### src/rtl/inst_fetch_buf_pkg.sv
// Shared types and constants for the rvseed instruction fetch buffer.
package inst_fetch_buf_pkg;

   localparam int CPU_WIDTH = 32;
   localparam logic [CPU_WIDTH-1:0] INST_NOP = 32'h0000_0013;

   typedef struct packed {
      logic [CPU_WIDTH-1:0] pc;
      logic [CPU_WIDTH-1:0] inst;
   } fetch_entry_t;

   // Build a storage entry from the fetch-side fields.
   function automatic fetch_entry_t make_entry(input logic [CPU_WIDTH-1:0] pc,
                                               input logic [CPU_WIDTH-1:0] inst);
      fetch_entry_t e;
      e.pc   = pc;
      e.inst = inst;
      return e;
   endfunction

endpackage

### src/rtl/inst_fetch_buf_sync_fifo_ctrl.sv
// Generic pointer/occupancy control for a power-of-two circular FIFO.
// Flush clears everything and overrides any same-cycle push or pop.
module sync_fifo_ctrl #(
   parameter  int DEPTH = 4,
   localparam int PTR_W = $clog2(DEPTH)
) (
   input  logic             clk,
   input  logic             rst,
   input  logic             push,
   input  logic             pop,
   input  logic             flush,
   output logic [PTR_W-1:0] wr_ptr,
   output logic [PTR_W-1:0] rd_ptr,
   output logic [PTR_W:0]   count,
   output logic             full,
   output logic             empty
);

   localparam logic [PTR_W:0] CNT_MAX = (PTR_W+1)'(DEPTH);

   logic [PTR_W-1:0] wr_ptr_q, wr_ptr_d;
   logic [PTR_W-1:0] rd_ptr_q, rd_ptr_d;
   logic [PTR_W:0]   count_q, count_d;
   logic             push_ok_s, pop_ok_s;

   assign full   = (count_q == CNT_MAX);
   assign empty  = (count_q == (PTR_W+1)'(0));
   assign wr_ptr = wr_ptr_q;
   assign rd_ptr = rd_ptr_q;
   assign count  = count_q;

   // Next-state pointers and occupancy; pointers wrap naturally at DEPTH.
   always_comb begin
      push_ok_s = push & ~full;
      pop_ok_s  = pop & ~empty;
      wr_ptr_d  = wr_ptr_q;
      rd_ptr_d  = rd_ptr_q;
      count_d   = count_q;
      if (flush) begin
         wr_ptr_d = PTR_W'(0);
         rd_ptr_d = PTR_W'(0);
         count_d  = (PTR_W+1)'(0);
      end else begin
         if (push_ok_s) begin
            wr_ptr_d = wr_ptr_q + PTR_W'(1);
         end else begin
            wr_ptr_d = wr_ptr_q;
         end
         if (pop_ok_s) begin
            rd_ptr_d = rd_ptr_q + PTR_W'(1);
         end else begin
            rd_ptr_d = rd_ptr_q;
         end
         case ({push_ok_s, pop_ok_s})
            2'b10:   count_d = count_q + (PTR_W+1)'(1);
            2'b01:   count_d = count_q - (PTR_W+1)'(1);
            default: count_d = count_q;
         endcase
      end
   end

   // State registers.
   always_ff @(posedge clk or posedge rst) begin
      if (rst) begin
         wr_ptr_q <= PTR_W'(0);
         rd_ptr_q <= PTR_W'(0);
         count_q  <= (PTR_W+1)'(0);
      end else begin
         wr_ptr_q <= wr_ptr_d;
         rd_ptr_q <= rd_ptr_d;
         count_q  <= count_d;
      end
   end

   a_count_range: assert property (@(posedge clk) disable iff (rst) count_q <= CNT_MAX);
   a_no_overflow: assert property (@(posedge clk) disable iff (rst) !(push && full && !flush));
   a_no_underflow: assert property (@(posedge clk) disable iff (rst) !(pop && empty && !flush));

endmodule

### src/rtl/inst_fetch_buf.sv
// Instruction fetch buffer: in-order {pc, inst} queue between fetch and decode.
// Empty buffer presents a NOP bubble; out_pc keeps the last presented pc.
module inst_fetch_buf
   import inst_fetch_buf_pkg::*;
#(
   parameter  int DEPTH = 4,
   localparam int PTR_W = $clog2(DEPTH)
) (
   input  logic                 clk,
   input  logic                 rst,
   input  logic                 flush,
   input  logic                 in_valid,
   output logic                 in_ready,
   input  logic [CPU_WIDTH-1:0] in_pc,
   input  logic [CPU_WIDTH-1:0] in_inst,
   output logic                 out_valid,
   input  logic                 out_ready,
   output logic [CPU_WIDTH-1:0] out_pc,
   output logic [CPU_WIDTH-1:0] out_inst,
   output logic [PTR_W:0]       count
);

   fetch_entry_t         mem_q [DEPTH];
   fetch_entry_t         head_s;
   logic [CPU_WIDTH-1:0] hold_pc_q, hold_pc_d;
   logic [PTR_W-1:0]     wr_ptr_s, rd_ptr_s;
   logic                 full_s, empty_s;
   logic                 push_s, pop_s;

   assign in_ready = ~full_s;
   assign push_s   = in_valid & ~full_s & ~flush;
   assign pop_s    = ~empty_s & out_ready & ~flush;
   assign head_s   = mem_q[rd_ptr_s];

   sync_fifo_ctrl #(.DEPTH(DEPTH)) u_ctrl (
      .clk    (clk),
      .rst    (rst),
      .push   (push_s),
      .pop    (pop_s),
      .flush  (flush),
      .wr_ptr (wr_ptr_s),
      .rd_ptr (rd_ptr_s),
      .count  (count),
      .full   (full_s),
      .empty  (empty_s)
   );

   // Storage write; contents are intentionally not reset.
   always_ff @(posedge clk) begin
      if (push_s) begin
         mem_q[wr_ptr_s] <= make_entry(in_pc, in_inst);
      end
   end

   // Track the pc currently shown so it can be held once the buffer drains.
   always_comb begin
      if (empty_s) begin
         hold_pc_d = hold_pc_q;
      end else begin
         hold_pc_d = head_s.pc;
      end
   end

   // Held-pc register.
   always_ff @(posedge clk or posedge rst) begin
      if (rst) begin
         hold_pc_q <= 32'h0000_0000;
      end else begin
         hold_pc_q <= hold_pc_d;
      end
   end

   // Decode-side view: head entry, or a NOP bubble when empty.
   always_comb begin
      if (empty_s) begin
         out_valid = 1'b0;
         out_pc    = hold_pc_q;
         out_inst  = INST_NOP;
      end else begin
         out_valid = 1'b1;
         out_pc    = head_s.pc;
         out_inst  = head_s.inst;
      end
   end

endmodule

### config.mk
export PLATFORM = asap7
export DESIGN_NAME = inst_fetch_buf
export DESIGN_NICKNAME = d
export VERILOG_FILES = /design/src/rtl/inst_fetch_buf_pkg.sv /design/src/rtl/inst_fetch_buf_sync_fifo_ctrl.sv /design/src/rtl/inst_fetch_buf.sv
export SDC_FILE = /design/constraint.sdc
export NUM_CORES = 1
export LEC_CHECK = 0
export BUFFER_PORTS_ARGS = -buffer_cell BUFx2_ASAP7_75t_R
export CAP_MARGIN = 20
export CORE_ASPECT_RATIO = 2
export CORE_MARGIN = 1.5
export CORE_UTILIZATION = 62
export CORNER = WC
export CTS_BUF_LIST = BUFx4_ASAP7_75t_R
export CTS_CLUSTER_DIAMETER = 40
export CTS_CLUSTER_SIZE = 30
export DETAILED_ROUTE_END_ITERATION = 10
export GPL_TIMING_DRIVEN = 1
export PLACE_DENSITY = 0.9
export SYNTH_ARGS = -nofsm -noshare
export SYNTH_HDL_FRONTEND = slang
export SYNTH_SLANG_ARGS = --single-unit
### constraint.sdc
# times in ps, capacitances in fF
create_clock -name clk -period 480 [get_ports clk]
set_input_delay 96 -clock clk [delete_from_list [all_inputs] [get_ports clk]]
set_output_delay 96 -clock clk [all_outputs]
set_load 0.5 [all_outputs]
==> flow_metrics.env <==
export IMPL_status="finished with violations"
export IMPL_violations="negative setup slack"
export IMPL_worst_pin_slew_ps=239
export IMPL_slew_viol_final=0
export IMPL_ant_nets=0
export IMPL_num_vias=16100
export IMPL_timing_slew_headroom=0.254
export IMPL_area_growth_pct=15.8
export IMPL_fin_crit_ps=645
export IMPL_dieArea_um2=458
export IMPL_drive_gt1_frac=0.397
export IMPL_final_common_cell="INVx1"
export IMPL_start_util=0.626
export IMPL_ctsRootBufferMaster="BUFx4"
export IMPL_synth_area_um2=206
export IMPL_multi_input_area_um2=89.2
export IMPL_ys_warn_count=1
export IMPL_synth_ff_type="DFFHQNx1"
export IMPL_crit_path_frequent_cell="BUFx12f"
export IMPL_vdd_drop_max_v=0.00266
export IMPL_synthAdderAreaFrac=0
export IMPL_synth_compound_gate_area_share=0.229
export IMPL_place_congestion=0.555
export IMPL_drc=0
export IMPL_fin_setup_tns_ps=-10045
export IMPL_synth_cell_type_count=32
export IMPL_drv_cap=0
export IMPL_hold_viol_final=0
export IMPL_yosysSeqAreaShare=0.434
export IMPL_clk_latency_ps=150
export IMPL_grt_pass1_vias=14600
export IMPL_htree_levels=1
export IMPL_finalSetupViolCount=67
export IMPL_timing_fmax_mhz=1550
export IMPL_wl_per_cell_um=2.34
export IMPL_dieWidth_um=15.9
export IMPL_total_power_w=0.00158
export IMPL_dp_hpwl_mm=2.88
export IMPL_crit_chain="BUFx6f -> BUFx12f -> BUFx12f -> NAND2x1 -> OA211x2 -> OR3x1 -> OA21x2 -> BUFx3"
export IMPL_synth_cells=1648
export IMPL_rows=95
export IMPL_clk_pin_slew_ps=83
export IMPL_yosys_area_share_simple=0.198
export IMPL_cpMaxStageDelayCell="DFFASRHQNx1"
export IMPL_fin_crit_sh=1.34
export IMPL_crit_type="reg2out"
export IMPL_setup_ws_ps=-165
export IMPL_drt_vias_per_instance=7.67
export IMPL_ys_seq_elements=295
export IMPL_finalNetCount=1975
export IMPL_cp_data_required_time_ps=384
export IMPL_layout_common_cells="INVx1, DFFHQNx1, BUFx2"
export IMPL_cpPeakStageDelay_ps=117
export IMPL_wl_mm=4.93
export IMPL_stdcell_count=2103
export IMPL_die_height_um=28.8
export IMPL_static_leakage_power_nw=3100
export IMPL_cts_path_max_buffers=3
export IMPL_cts_tree="built"
export IMPL_critPathArrivalTime_ps=549
export IMPL_fin_worst_skew_ps=12.9
export IMPL_start_kind="register"
export IMPL_track_usage=0.123
export IMPL_syn_area_per_cell_um2=0.125
export IMPL_io_buffers=137
export IMPL_grt_max_degree=77
export IMPL_cts_sinks=295
export IMPL_drtIter0Drc=350
export IMPL_fillers=1585
export IMPL_hold_slack_ps=11.3
export IMPL_dr_pass1_iters=4
export IMPL_rsz0062_at_grt="true"
export IMPL_hp_class="in2reg"
export IMPL_grt_pass1_wl_mm=7.37
export IMPL_powerDensity_mw_per_mm2=6610
export IMPL_placed_cells=1922
export IMPL_io_pins=138
export IMPL_synth_comb_area_leader="compound AO/OA/AOI/OAI gates"
export IMPL_numCtsBuffers=13
export IMPL_grt_ovfl_total=0
export IMPL_cp_max_fo=8
export IMPL_crit_path_end_kind="primary output"
export IMPL_crit_family="buffers and inverters"
export IMPL_worst_path_buf_inv=4
export IMPL_synthArstFlopShare=0.132
export IMPL_synth_xor_area_share=0.000778
export IMPL_seq_area_um2=89.4
export IMPL_core_region_area_um2=330
export IMPL_diodes=0
[cells by family (layout without fill, tap and decap cells)]
| group | count (synthesis) | count (layout) |
|---|---|---|
| compound gates | 458 | 458 |
| buf+inv | 451 | 678 |
| simple gates | 442 | 442 |
| flops | 295 | 295 |
| other cells | 1 | 39 |
| xor+xnor | 1 | 1 |
[power by group]
part	internal (W)	leakage, nW	switching, W	total, W
Clock	0.0000609	35.1	0.000166	0.000227
Sequential	0.000792	836	0.0000654	0.000858
Combinational	0.000289	2230	0.000202	0.000493
[final cells by class]
cell class                      count  area share
Sequential cell                   295       0.375
Multi-Input combinational cell    901       0.374
Timing Repair Buffer              355       0.155
Inverter                          300      0.0566
Tap cell                          190      0.0232
Clock buffer                       20     0.00855
Tie cell                           39     0.00714
Clock inverter                      2    0.000611
Timing Repair inverter              1    0.000366
[metrics by stage]
stage	utilization	instance area, um^2	setup WS (ps)
CTS	0.707	233	-160
global placement	0.652	215	11.4
global route	0.724	239	-183
detailed placement	0.652	215	8.05
finish	0.724	239	-165
floorplan	-	208	36.3
[worst min-delay path, cell delays in order]
cell and delay (ps):
BUFx2 23, BUFx2 30, AND3x1 23, AO21x1 26
[final timing paths]
check	start	depth (start not counted)	end	slack [ps]
max	u_ctrl.rd_ptr[0]	8	out_pc[5]	-165
min	in_inst[11]	4	mem_q[0][11]	11
max reg2reg	u_ctrl.count[2]	8	mem_q[0][5]	-0.4
min reg2reg	mem_q[1][0]	2	mem_q[1][0]	96
max in group asynchronous	rst	5	hold_pc_q[0]	311
min in group asynchronous	rst	4	hold_pc_q[1]	23
[registers in the layout, indices dropped and copies added, names as in the netlist]
register       count
mem_q            256
hold_pc_q         32
u_ctrl.rd_ptr      2
u_ctrl.count       3
u_ctrl.wr_ptr      2
[synth_stat cells, types with 39 or more instances]
| master | number | share of area |
|---|---|---|
| DFFASRHQNx1 | 39 | 0.072 |
| AO21x2 | 91 | 0.045 |
| DFFHQNx1 | 256 | 0.36 |
| AO21x1 | 105 | 0.045 |
| NAND2x1 | 129 | 0.055 |
| OA211x2 | 130 | 0.074 |
| BUFx2 | 87 | 0.031 |
| INVx1 | 296 | 0.063 |
| AND3x1 | 134 | 0.057 |
| OR4x1 | 64 | 0.032 |
| OR3x1 | 41 | 0.017 |
| OA21x2 | 126 | 0.062 |
| AND4x1 | 64 | 0.032 |
[what timing repair did]
item / in CTS / in global routing
setup buffers: 41 / 27
pin swaps: 28 / 33
endpoints found under the hold margin: 221 / 10
hold buffers: 69 / 3
cloned: 19 / 8
setup endpoints to repair: 68 / 156
resized for setup: 161 / 91
[metal layers]
metal  vias up  global-route usage  routed length (um)
M6           0                   0                   0
M5           2              0.0220                 101
M4          99              0.0186                 577
M2        8703               0.260                1560
M3        1312               0.287                2690
M1        6005                   -                   -
M7           -                   0                   0
(Power assumes the default switching activity.)
